--- src/rtl/mac_pkg.sv ---
// mac_pkg: shared definitions for the MAC vector controller.
//   - external 2-bit state codes used on the Arduino link
//   - internal controller states (RUN is split into clear/stream/wait
//     phases and DONE; all of them report the RUN code externally)
//   - ext_code(): internal state -> external 2-bit code
package mac_pkg;

    localparam int DATA_W_DEF = 16;

    typedef enum logic [1:0] {
        ST_IDLE   = 2'b00,
        ST_LOAD_A = 2'b01,
        ST_LOAD_B = 2'b10,
        ST_RUN    = 2'b11
    } st_code_e;

    typedef enum logic [2:0] {
        S_IDLE,
        S_LOAD_A,
        S_LOAD_B,
        S_RUN_CLR,
        S_RUN_STREAM,
        S_RUN_WAIT,
        S_DONE
    } ctrl_e;

    // DONE shares the RUN code; the link tells them apart by idx = DEPTH-1.
    function automatic st_code_e ext_code(input ctrl_e s);
        st_code_e c;
        case (s)
            S_IDLE:   c = ST_IDLE;
            S_LOAD_A: c = ST_LOAD_A;
            S_LOAD_B: c = ST_LOAD_B;
            default:  c = ST_RUN;
        endcase
        return c;
    endfunction

endpackage

--- src/rtl/btn_sync_edge.sv ---
// btn_sync_edge: 2-flop synchroniser plus falling-edge detector for an
// active-low, asynchronous button. No debounce here.
// Ports:
//   i_clk     system clock
//   i_rst_n   asynchronous active-low reset
//   i_btn_n   raw button, active-low, asynchronous to i_clk
//   o_press   one-cycle pulse, high 3 clocks after the button falls
module btn_sync_edge (
    input  logic i_clk,
    input  logic i_rst_n,
    input  logic i_btn_n,
    output logic o_press
);

    logic r_sync_p0;
    logic r_sync_p1;
    logic r_prev_p2;
    logic r_press;

    // Flops reset to 1 (button released) so reset release never fakes a press.
    always_ff @(posedge i_clk or negedge i_rst_n) begin
        if (!i_rst_n) begin
            r_sync_p0 <= 1'b1;
            r_sync_p1 <= 1'b1;
            r_prev_p2 <= 1'b1;
            r_press   <= 1'b0;
        end else begin
            r_sync_p0 <= i_btn_n;
            r_sync_p1 <= r_sync_p0;
            r_prev_p2 <= r_sync_p1;
            r_press   <= r_prev_p2 & ~r_sync_p1;
        end
    end

    assign o_press = r_press;

endmodule

--- src/rtl/mac_vector_ctrl.sv ---
// mac_vector_ctrl: operand-entry and sequencing controller for the FP MAC.
// Captures DEPTH-entry vectors A and B one keypad word per button press,
// then streams (A[i], B[i]) pairs to the MAC over valid/ready, latches the
// final result and optionally re-runs on the stored vectors.
// Ports:
//   i_clk, i_rst_n           clock, asynchronous active-low reset
//   i_ns_button              raw next-state button (active-low, async)
//   i_rerun_en               in DONE: 1 = press re-runs, 0 = press -> IDLE
//   i_key_valid, i_key_data  keypad word strobe
//   o_mac_clr                one-cycle accumulator clear on RUN entry
//   o_mac_valid, i_mac_ready, o_mac_a, o_mac_b   operand pair handshake
//   i_mac_res_valid, i_mac_result                MAC final result
//   o_key_en                 scanner enable (LOAD_A / LOAD_B)
//   o_disp_data, o_disp_blank  hex display word / blank
//   o_state_code             {2-bit state code, idx}
//   o_done                   high in DONE
module mac_vector_ctrl
    import mac_pkg::*;
#(
    parameter int DATA_W = DATA_W_DEF,
    parameter int DEPTH  = 8,
    parameter int ADDR_W = $clog2(DEPTH)
) (
    input  logic                i_clk,
    input  logic                i_rst_n,
    input  logic                i_ns_button,
    input  logic                i_rerun_en,
    input  logic                i_key_valid,
    input  logic [DATA_W-1:0]   i_key_data,
    output logic                o_mac_clr,
    output logic                o_mac_valid,
    input  logic                i_mac_ready,
    output logic [DATA_W-1:0]   o_mac_a,
    output logic [DATA_W-1:0]   o_mac_b,
    input  logic                i_mac_res_valid,
    input  logic [DATA_W-1:0]   i_mac_result,
    output logic                o_key_en,
    output logic [DATA_W-1:0]   o_disp_data,
    output logic                o_disp_blank,
    output logic [2+ADDR_W-1:0] o_state_code,
    output logic                o_done
);

    localparam logic [ADDR_W-1:0] IDX_LAST = ADDR_W'(DEPTH - 1);

    ctrl_e             r_state, w_state_nxt;
    logic [ADDR_W-1:0] r_idx, w_idx_nxt;
    logic [DATA_W-1:0] r_a [DEPTH];
    logic [DATA_W-1:0] r_b [DEPTH];
    logic [DATA_W-1:0] r_key;
    logic [DATA_W-1:0] r_res;

    logic              w_press;
    logic              w_wr_a;
    logic              w_wr_b;
    logic              w_key_clr;
    logic              w_res_latch;
    logic              w_in_load;
    logic [DATA_W-1:0] w_key_wdata;

    btn_sync_edge u_btn (
        .i_clk   (i_clk),
        .i_rst_n (i_rst_n),
        .i_btn_n (i_ns_button),
        .o_press (w_press)
    );

    assign w_in_load   = (r_state == S_LOAD_A) || (r_state == S_LOAD_B);
    // A key arriving in the same cycle as the press is the word written.
    assign w_key_wdata = i_key_valid ? i_key_data : r_key;

    always_ff @(posedge i_clk or negedge i_rst_n) begin
        if (!i_rst_n) begin
            r_state <= S_IDLE;
            r_idx   <= '0;
        end else begin
            r_state <= w_state_nxt;
            r_idx   <= w_idx_nxt;
        end
    end

    always_comb begin
        w_state_nxt  = r_state;
        w_idx_nxt    = r_idx;
        w_wr_a       = 1'b0;
        w_wr_b       = 1'b0;
        w_key_clr    = 1'b0;
        w_res_latch  = 1'b0;
        o_mac_clr    = 1'b0;
        o_mac_valid  = 1'b0;
        o_key_en     = 1'b0;
        o_disp_data  = '0;
        o_disp_blank = 1'b0;
        o_done       = 1'b0;
        case (r_state)
            S_IDLE: begin
                o_disp_blank = 1'b1;
                if (w_press) begin
                    w_state_nxt = S_LOAD_A;
                    w_idx_nxt   = '0;
                    w_key_clr   = 1'b1;
                end
            end
            S_LOAD_A, S_LOAD_B: begin
                o_key_en    = 1'b1;
                o_disp_data = r_key;
                if (w_press) begin
                    w_wr_a    = (r_state == S_LOAD_A);
                    w_wr_b    = (r_state == S_LOAD_B);
                    w_key_clr = 1'b1;
                    if (r_idx == IDX_LAST) begin
                        w_state_nxt = (r_state == S_LOAD_A) ? S_LOAD_B : S_RUN_CLR;
                        w_idx_nxt   = '0;
                    end else begin
                        w_idx_nxt = r_idx + ADDR_W'(1);
                    end
                end
            end
            S_RUN_CLR: begin
                o_mac_clr   = 1'b1;
                w_idx_nxt   = '0;
                w_state_nxt = S_RUN_STREAM;
            end
            S_RUN_STREAM: begin
                o_mac_valid = 1'b1;
                if (i_mac_ready) begin
                    // idx parks at DEPTH-1 after the last pair, which is
                    // also the value DONE must report.
                    if (r_idx == IDX_LAST) begin
                        w_state_nxt = S_RUN_WAIT;
                    end else begin
                        w_idx_nxt = r_idx + ADDR_W'(1);
                    end
                end
            end
            S_RUN_WAIT: begin
                if (i_mac_res_valid) begin
                    w_res_latch = 1'b1;
                    w_state_nxt = S_DONE;
                end
            end
            S_DONE: begin
                o_done      = 1'b1;
                o_disp_data = r_res;
                if (w_press) begin
                    w_state_nxt = i_rerun_en ? S_RUN_CLR : S_IDLE;
                    w_idx_nxt   = '0;
                end
            end
            default: begin
                w_state_nxt = S_IDLE;
                w_idx_nxt   = '0;
            end
        endcase
    end

    always_ff @(posedge i_clk or negedge i_rst_n) begin
        if (!i_rst_n) begin
            for (int i = 0; i < DEPTH; i++) begin
                r_a[i] <= '0;
                r_b[i] <= '0;
            end
            r_key <= '0;
            r_res <= '0;
        end else begin
            if (w_wr_a) r_a[r_idx] <= w_key_wdata;
            if (w_wr_b) r_b[r_idx] <= w_key_wdata;
            if (w_key_clr) begin
                r_key <= '0;
            end else if (i_key_valid && w_in_load) begin
                r_key <= i_key_data;
            end
            if (w_res_latch) r_res <= i_mac_result;
        end
    end

    assign o_mac_a      = r_a[r_idx];
    assign o_mac_b      = r_b[r_idx];
    assign o_state_code = {ext_code(r_state), r_idx};

endmodule

--- config.mk ---
export PLATFORM = asap7
export DESIGN_NAME = mac_vector_ctrl
export DESIGN_NICKNAME = d
export VERILOG_FILES = /design/src/rtl/mac_pkg.sv /design/src/rtl/btn_sync_edge.sv /design/src/rtl/mac_vector_ctrl.sv
export SDC_FILE = /design/constraint.sdc
export NUM_CORES = 1
export LEC_CHECK = 0
export BUFFER_PORTS_ARGS = -buffer_cell BUFx3_ASAP7_75t_R
export CORE_MARGIN = 1
export CORE_UTILIZATION = 40
export CORNER = TC
export DETAILED_ROUTE_END_ITERATION = 7
export GPL_ROUTABILITY_DRIVEN = 0
export SLEW_MARGIN = 10
export SYNTH_ARGS = -nofsm -noshare
export SYNTH_HDL_FRONTEND = slang
export SYNTH_SLANG_ARGS = --single-unit
--- constraint.sdc ---
# times in ps, capacitances in fF
create_clock -name i_clk -period 290 [get_ports i_clk]
set_input_delay 14.5 -clock i_clk [delete_from_list [all_inputs] [get_ports i_clk]]
set_output_delay 14.5 -clock i_clk [all_outputs]
set_load 3 [all_outputs]
==> impl_metrics.csv, run 1 <==
group,metric,value,unit
run_status,outcome,"finished with violations",
timing,timing.final.crit_share,129,%
timing,finalSetupViolations,275,
hold_path,worstHoldPathType,"in2async",
timing,max_slew.worst_pin.slew,224,ps
placement,port_buffers,96,
drt,num_vias,16700,
layout,nNetsFinal,2041,
clocking,clock_sinks,298,
pwr,p_per_area,20800,nW/um2
drt,ant_nets,0,
synth,netlist.area_leader.share,51.3,%
synth,synthTopCellsByArea,"DFFASRHQNx1 (51%), OA21x2 (13%), NAND2x1 (12%), OA222x2 (4.9%), AND2x2 (3.7%)",
placement,dp.cells,1932,
synth,synth.largest_area_cell,"DFFASRHQNx1",
run,drv_cap,0,
drt,routedWlPerCell,2.75,um
setup_path,required,276,ps
synth,synthDistinctLibCells,31,
timing,rsz0062_at_grt,"yes",
setup_path,critPathKind,"reg2out",
placement,pre_cts_ws,-3.62,ps
drt,via_per_inst,7.64,
clocking,clkLatencyLatePin,89,ps
synth,netlist_top_cells_count,"DFFASRHQNx1 (298), NAND2x1 (298), OA21x2 (273)",
die,die_width,25.5,um
timing,holdWs,2.04,ps
setup_path,cp_slowest_cell,"DFFASRHQNx1",
clocking,clkTransAtPathRegs,20,ps
die,core_area,543,um2
die,ioPinCount,97,
setup_path,cpLargestDelayFamily,"buffers and inverters",
synth,synth_seq_cells,298,
placement,place_hpwl,3300,um
setup_path,r2r_slack,-34,ps
timing,fin_crit,375,ps
timing,fin_ws,-84.9,ps
global_route,grt.total_usage,10.2,%
timing,maxSlewViolCount,0,
setup_path,cp-end-kind,"primary output",
synth,synthesis.area,220,um2
die,initial_utilization,40.5,%
die,rows,86,
setup_path,crit_buf_inv,3,
timing,hold_viol_final,0,
drt,routed_wirelength,6020,um
clocking,clockBufferDepth,3,
global_route,grt_pass1_vias,14300,
layout,diodes,0,
synth,syn_inst,1398,
run_status,violations,"setup timing",
layout,drive_gt1_share,55.9,%
layout,fillers,2645,
layout,regArea,113,um2
clocking,htreeDepth,1,
synth,ys_seq_area_share,51.3,%
timing,fmax,2670,MHz
pwr,peakVddDrop,6250,uV
drt,drt-pass1-iter-count,3,
layout,design_area,294,um2
setup_path,crit_chain,"BUFx6f -> BUFx12f -> AND2x4 -> AO21x1 -> OA222x2 -> AND2x2 -> AOI21x1 -> BUFx3",
pwr,leakagePower,264,nW
global_route,grt_pass1_wl,8420,um
setup_path,cp_max_fo,21,
clocking,cts_tree,"built",
synth,ys_warn_count,1,
layout,multiInputGateArea,108,um2
timing,relSlewSlack,29.9,%
pwr,power,6.11,mW
clocking,cts_made_buffers,18,
die,die-area,648,um2
setup_path,cp.arrival,360,ps
synth,yosys_most_used_dff,"DFFASRHQNx1",
layout,syn2layout_area_growth,33.6,%
drt,drc,0,
synth,async_reset_ff_share,100,%
drt,initialDrtViolationCount,359,
die,die_h,25.5,um
clocking,cts_root_buffer,"BUFx8",
layout,instances_no_fill,2186,
global_route,grt_max_degree,97,
placement,placed_area,248,um2
timing,skew,8.36,ps
setup_path,startpoint_type,"flop",
global_route,gr-total-overflow,0,
setup_path,critical_path.max_stage_delay,65,ps
synth,avgSynthCellArea,0.157,um2
-- logic make-up after synthesis --
| family | Yosys count | share of synthesized area, % |
|---|---|---|
| AOI/OAI and AO/OA | 500 | 25.5 |
| xor gates and xnor gates | 1 | 0.0729 |
| buffers and inverters | 151 | 5.15 |
| DFF | 298 | 51.3 |
| other | 1 | 0.0199 |
| and+or+nand+nor | 447 | 17.9 |
-- area by class of cell --
type,instances,share of cell area [%]
Tie cell,298,4.43
Clock inverter,5,0.188
Inverter,14,0.288
Multi-Input combinational cell,948,36.8
Clock buffer,27,2.41
Timing Repair Buffer,424,15.8
Tap cell,172,1.71
Sequential cell,298,38.4
-- worst register-to-register path, delay by kind of cell, from the launching register on --
kind,cells,stage delay [ps]
AND/OR/NAND/NOR,3,100
AO/OA/AOI/OAI,1,23
flip-flops,1,62
buffers and inverters,5,117
-- cell usage in the layout, fill, tap and decap left out, types with 36 or more instances in the layout --
cell and n:
DFFASRHQNx1 298, TIEHIx1 298, OA21x2 273, NAND2x2 188
BUFx3 165, BUFx2 133, NAND2x1 112, AND2x2 93
AO21x1 84, BUFx6f 63, OA222x2 62, BUFx12f 36
-- through the flow --
step / TNS, ps / utilization (%)
2_1_floorplan: 0 / -
3_3_place_gp: -13.3 / 45.7
3_5_place_dp: -9.89 / 45.7
4_1_cts: -4140 / 50.1
5_1_grt: -8155 / 54.1
6_report: -6117 / 54.1
-- where the power goes --
| part | leakage, nW | internal (mW) | switching [mW] |
|---|---|---|---|
| registers | 45.5 | 1.42 | 0.345 |
| logic | 207 | 1.90 | 1.47 |
| clock network | 11.6 | 0.521 | 0.452 |
-- per-layer routing --
metal | wire length, um | share of wire [%] | track usage [%]
M2 | 2260 | 38 | 25.9
M3 | 3050 | 51 | 21.0
M4 | 617 | 10 | 1.81
M5 | 90 | 1.5 | 1.24
M6 | 0 | 0 | 0
M7 | 0 | 0 | 0
-- path summary, 6_finish.rpt --
| kind | from | depth (start not counted) | to |
|---|---|---|---|
| min in group i_clk | i_rerun_en | 6 | r_state[0] |
| min | i_rst_n | 5 | r_a[38] |
| max | r_idx[1] | 8 | o_mac_a[12] |
| min reg2reg | u_btn.r_sync_p0 | 1 | u_btn.r_sync_p1 |
| max in group asynchronous | i_rst_n | 5 | u_btn.r_sync_p0 |
| max reg2reg | r_idx[2] | 9 | r_b[41] |
-- registers in the layout, summed over array words and instances (netlist names) --
name,count
r_key,16
u_btn.o_press,1
r_b,128
r_a,128
u_btn.r_sync_p0,1
r_idx,3
r_state,3
u_btn.r_prev_p2,1
u_btn.r_sync_p1,1
r_res,16
-- what timing repair did --
item	in CTS	in global routing
cloned	14	30
hold endpoints to repair	146	0
endpoints found under the setup margin	115	344
pin swaps	12	20
hold buffers	126	0
setup buffers	19	37
(Power assumes the default switching activity.)
==> run 2: changes to the inputs <==
--- a/config.mk
+++ b/config.mk
@@ -7,7 +7,7 @@
 export LEC_CHECK = 0
 export BUFFER_PORTS_ARGS = -buffer_cell BUFx3_ASAP7_75t_R
 export CORE_MARGIN = 1
-export CORE_UTILIZATION = 40
+export CORE_UTILIZATION = 25
 export CORNER = TC
 export DETAILED_ROUTE_END_ITERATION = 7
 export GPL_ROUTABILITY_DRIVEN = 0
==> run 2 against run 1 <==
The flow still finishes with violations (setup timing). Maximum frequency down 0.53%. Worst setup slack worse by 2.0 ps. First-iteration DRC count down 0.56%. Via count down 0.37%. Critical endpoint is now o_mac_a[11]. Highest routed layer unchanged.
==> impl_metrics.csv, run 2 (synthesis gave the netlist of run 1 again) <==
group,metric,value,unit
global_route,gr-total-overflow,0,
die,rows,109,
clocking,htreeDepth,1,
timing,rsz0062_at_grt,"yes",
clocking,clkLatencyLatePin,90,ps
setup_path,cpLargestDelayFamily,"buffers and inverters",
layout,reg.largest.list,"r_a x128, r_b x128",
clocking,clock_sinks,298,
timing,skew,9.46,ps
layout,syn2layout_area_growth,36.4,%
placement,port_buffers,96,
setup_path,cp-end-kind,"primary output",
layout,diodes,0,
placement,dp.cells,2036,
timing,maxSlewViolCount,0,
global_route,grt_max_degree,102,
drt,wl_m2,2370,um
layout,final_cell_mix,"DFFASRHQNx1 (298), TIEHIx1 (298), OA21x2 (273)",
setup_path,crit_top_cell,"BUFx6f",
layout,nNetsFinal,2055,
drt,initialDrtViolationCount,357,
drt,drt-pass1-iter-count,4,
global_route,grt_pass1_wl,9090,um
drt,drc,0,
die,initial_utilization,25.2,%
die,die_width,31.7,um
drt,m4_length,597,um
timing,holdWs,4.56,ps
setup_path,required,276,ps
setup_path,cp_max_fo,8,
drt,routedWlPerCell,2.74,um
global_route,grt.total_usage,7.16,%
setup_path,startpoint_type,"flop",
setup_path,crit_chain,"BUFx6f -> NAND2x2 -> BUFx6f -> BUFx12f -> OA222x2 -> AND2x4 -> AOI21x1 -> BUFx3",
timing,fin_ws,-87.0,ps
run,drv_cap,0,
timing,finalSetupViolations,273,
run_status,violations,"setup timing",
clocking,cts_root_buffer,"BUFx8",
setup_path,cp.arrival,362,ps
pwr,p_per_area,20900,nW/um2
die,core_area,872,um2
clocking,clockBufferDepth,3,
timing,finalSetupTns,-5910,ps
placement,place_hpwl,3620,um
drt,num_vias,16600,
hold_path,worstHoldPathType,"in2reg",
setup_path,critical_path.max_stage_delay,70,ps
clocking,cts_made_buffers,18,
layout,drive_gt1_share,55.0,%
setup_path,crit_buf_inv,4,
setup_path,cp_slowest_cell,"DFFASRHQNx1",
die,ioPinCount,97,
pwr,leakagePower,271,nW
timing,fin_crit,377,ps
clocking,cts_tree,"built",
global_route,grt_pass1_vias,14700,
timing,max_slew.worst_pin.slew,128,ps
drt,wl_m3,3240,um
timing,fmax,2650,MHz
timing,relSlewSlack,59.9,%
die,die_h,31.7,um
timing,timing.final.crit_share,130,%
timing,hold_viol_final,0,
drt,ant_nets,0,
drt,routed_wirelength,6300,um
setup_path,critPathKind,"reg2out",
layout,instances_no_fill,2301,
pwr,peakVddDrop,6710,uV
drt,via_per_inst,7.23,
die,die-area,1000,um2
clocking,clkTransAtPathRegs,17,ps
run_status,outcome,"finished with violations",
-- run 2: cell count changes in the layout (fill, tap and decap cells not counted), sizes merged --
cell / before / now
INV: 19 / 18
BUF: 451 / 465
CKINVDC: 0 / 1
-- run 2: path summary, 6_finish.rpt --
path                                 startpoint         endpoint  slack (ps)  depth (start not counted)
worst max-delay path                   r_idx[1]      o_mac_a[11]         -87                          8
worst min-delay path                 i_rerun_en       r_state[1]           5                          7
worst max register to register         r_idx[1]         r_b[111]         -63                          9
worst min register to register  u_btn.r_sync_p0  u_btn.r_sync_p1          47                          1
max in group asynchronous               i_rst_n          r_a[73]         168                          7
min in group asynchronous               i_rst_n  u_btn.r_sync_p1          12                          6
-- run 2: worst register-to-register path, stage delays in order, from the launching register on --
cell         delay (ps)
DFFASRHQNx1          68
BUFx6f               30
NAND2x2              25
BUFx6f               27
BUFx3                18
BUFx4f               18
OR5x1                59
BUFx10               38
NAND2x2              30
OA21x2               23
-- run 2: per-stage QoR --
step	setup WS [ps]	cell area, um2	power [mW]	utilization (%)
after global routing	-97.8	300	6.48	34.4
after floorplan	2.34	233	3.97	-
after CTS	-89.6	285	6.03	32.7
after detailed placement	-4.58	251	4.71	28.8
after global placement	-0.755	251	4.70	28.8
final	-87.0	300	6.28	34.4
-- run 2: power by group --
part           internal (mW)  switching, mW
Sequential              1.42          0.339
Clock                  0.505          0.452
Combinational           2.02           1.55
-- run 2: layout make-up --
class	count	area, um2
clock inverter	5	0.714
multi-input combinational	948	108
tap	273	7.96
tie	298	13.0
timing repair buffer	438	50.1
inverter	14	0.904
clock buffer	27	6.91
fill	3790	572
sequential	298	113
-- run 2: repair_timing --
item / in CTS / in global routing
hold endpoints to repair: 142 / 0
gates cloned: 33 / 17
hold buffers: 126 / 0
endpoints found under the setup margin: 193 / 343
setup buffers: 36 / 25
pin swaps: 20 / 29
-- run 2: metal layers --
metal / global-route usage (%) / part of all wire, % / up-vias
M7: 0 / 0 / -
M6: 0 / 0 / 0
M5: 0.904 / 1.5 / 0
M4: 1.39 / 9.5 / 87
M3: 14.9 / 51 / 1058
M2: 17.6 / 38 / 9737
M1: - / - / 5749
==> run 3: changes to the inputs <==
--- a/config.mk
+++ b/config.mk
@@ -6,11 +6,14 @@
 export NUM_CORES = 1
 export LEC_CHECK = 0
 export BUFFER_PORTS_ARGS = -buffer_cell BUFx3_ASAP7_75t_R
+export CELL_PAD_IN_SITES_DETAIL_PLACEMENT = 1
+export CELL_PAD_IN_SITES_GLOBAL_PLACEMENT = 1
 export CORE_MARGIN = 1
 export CORE_UTILIZATION = 25
 export CORNER = TC
 export DETAILED_ROUTE_END_ITERATION = 7
 export GPL_ROUTABILITY_DRIVEN = 0
+export PLACE_DENSITY_LB_ADDON = 0.1
 export SLEW_MARGIN = 10
 export SYNTH_ARGS = -nofsm -noshare
 export SYNTH_HDL_FRONTEND = slang
==> run 3 against run 2 <==
The run still ends with setup timing unresolved. Worst setup slack improved by 1.4 ps. Cell area barely moved. Largest cell class unchanged. Highest routed layer unchanged. First-iteration DRC count fell by 25%. Count of clock-buffer cells in the layout rose by 6. Via count fell by 0.17%. Critical path depth rose by 1. Critical path type unchanged. Maximum frequency rose by 0.37%.
==> impl_metrics.csv, run 3 (synthesis gave the netlist of run 1 again) <==
group,metric,value,unit
layout,reg.largest.list,"r_a x128, r_b x128",
timing,maxSlewViolCount,0,
layout,syn2layout_area_growth,36.3,%
layout,drive_gt1_share,54.0,%
timing,skew,10.1,ps
die,die-area,1000,um2
timing,fin_crit,376,ps
pwr,p_per_area,21100,nW/um2
clocking,clkLatencyLatePin,93,ps
run_status,violations,"setup timing",
setup_path,cp-end-kind,"primary output",
layout,fillers,4766,
setup_path,critPathKind,"reg2out",
die,ioPinCount,97,
timing,timing.final.crit_share,130,%
run,drv_cap,0,
die,core_area,872,um2
timing,relSlewSlack,13.5,%
global_route,grt_pass1_vias,15000,
drt,drt-pass1-iter-count,4,
layout,multiInputGateArea,106,um2
clocking,cts_tree,"built",
run_status,outcome,"finished with violations",
timing,max_slew.worst_pin.slew,277,ps
clocking,htreeDepth,1,
timing,hold_viol_final,0,
layout,regArea,113,um2
setup_path,required,276,ps
global_route,gr-total-overflow,0,
timing,rsz0062_at_grt,"yes",
timing,fin_ws,-85.6,ps
drt,ant_nets,0,
clocking,clockBufferDepth,3,
layout,design_area,300,um2
drt,num_vias,16600,
setup_path,cp_max_fo,8,
timing,fmax,2660,MHz
drt,drc,0,
placement,placed_area,253,um2
drt,via_per_inst,7.16,
pwr,peakVddDrop,5920,uV
timing,finalSetupViolations,281,
clocking,clock_sinks,298,
pwr,power,6.34,mW
die,die_width,31.7,um
clocking,cts_root_buffer,"BUFx8",
die,rows,109,
drt,routed_wirelength,7060,um
setup_path,cp.arrival,361,ps
drt,routedWlPerCell,3.05,um
hold_path,worstHoldPathType,"in2reg",
die,die_h,31.7,um
global_route,grt.total_usage,8.34,%
die,initial_utilization,25.2,%
drt,initialDrtViolationCount,267,
setup_path,startpoint_type,"flop",
global_route,grt_max_degree,84,
placement,place_hpwl,4050,um
placement,port_buffers,96,
layout,nNetsFinal,2071,
layout,final_cell_mix,"DFFASRHQNx1 (298), TIEHIx1 (298), OA21x2 (273)",
setup_path,r2r_slack,-49,ps
timing,finalSetupTns,-8371,ps
layout,diodes,0,
global_route,grt_pass1_wl,10200,um
clocking,clkTransAtPathRegs,16,ps
clocking,cts_made_buffers,20,
layout,post-route-util,34.4,%
pwr,leakagePower,268,nW
[run 3: cell type report]
cell class	count	share of cell area (%)
clock buffer	33	2.62
clock inverter	2	0.141
tie	298	4.34
timing repair buffer	452	16.9
multi-input combinational	948	35.4
inverter	14	0.326
sequential	298	37.7
tap	273	2.65
[run 3: final timing paths]
kind,cells after the start,startpoint,endpoint
max reg2reg,8,r_idx[1],r_b[4]
max in group asynchronous,6,i_rst_n,r_a[110]
max,9,r_idx[1],o_mac_b[6]
min reg2reg,1,u_btn.r_sync_p0,u_btn.r_sync_p1
min in group asynchronous,6,i_rst_n,r_b[10]
min,5,i_key_data[14],r_key[14]
[run 3: stage by stage]
step / instances / hold WS [ps] / setup WS [ps]
2_1_floorplan: 1695 / -12.2 / 2.34
3_5_place_dp: 2050 / 18.6 / -10.8
6_report: 2318 / 8.16 / -85.6
3_3_place_gp: 2050 / 18.6 / -14.0
5_1_grt: 2318 / 1.47 / -102
4_1_cts: 2308 / 0.516 / -90.5
[run 3: metal layers]
metal	global-route usage [%]	part of all wire (%)	vias to the layer above	wire length, um
M2	21.2	44	10200	3140
M5	0.940	1.4	0	96
M6	0	0	0	0
M7	0	0	-	0
M1	-	-	5783	-
M4	1.49	5.3	73	373
M3	16.9	49	593	3460
[run 3: what timing repair did]
item                                    4_1_cts  5_1_grt
pin swaps                                    29       25
hold endpoints to repair                    168        0
endpoints found under the setup margin      240      330
setup buffers                                52       11
hold buffers                                141        0
gates cloned                                 31        4
[run 3: critical path: stages (launching register included)]
cell         delay (ps)
DFFASRHQNx1          64
BUFx6f               31
INVx8                14
BUFx12f              21
BUFx12f              17
AO21x1               23
OA222x2              31
AND2x2               21
AOI21x1              15
BUFx3                24
[run 3: power breakdown]
part	switching, mW	internal, mW
Clock	0.465	0.562
Combinational	1.55	2.03
Sequential	0.315	1.42
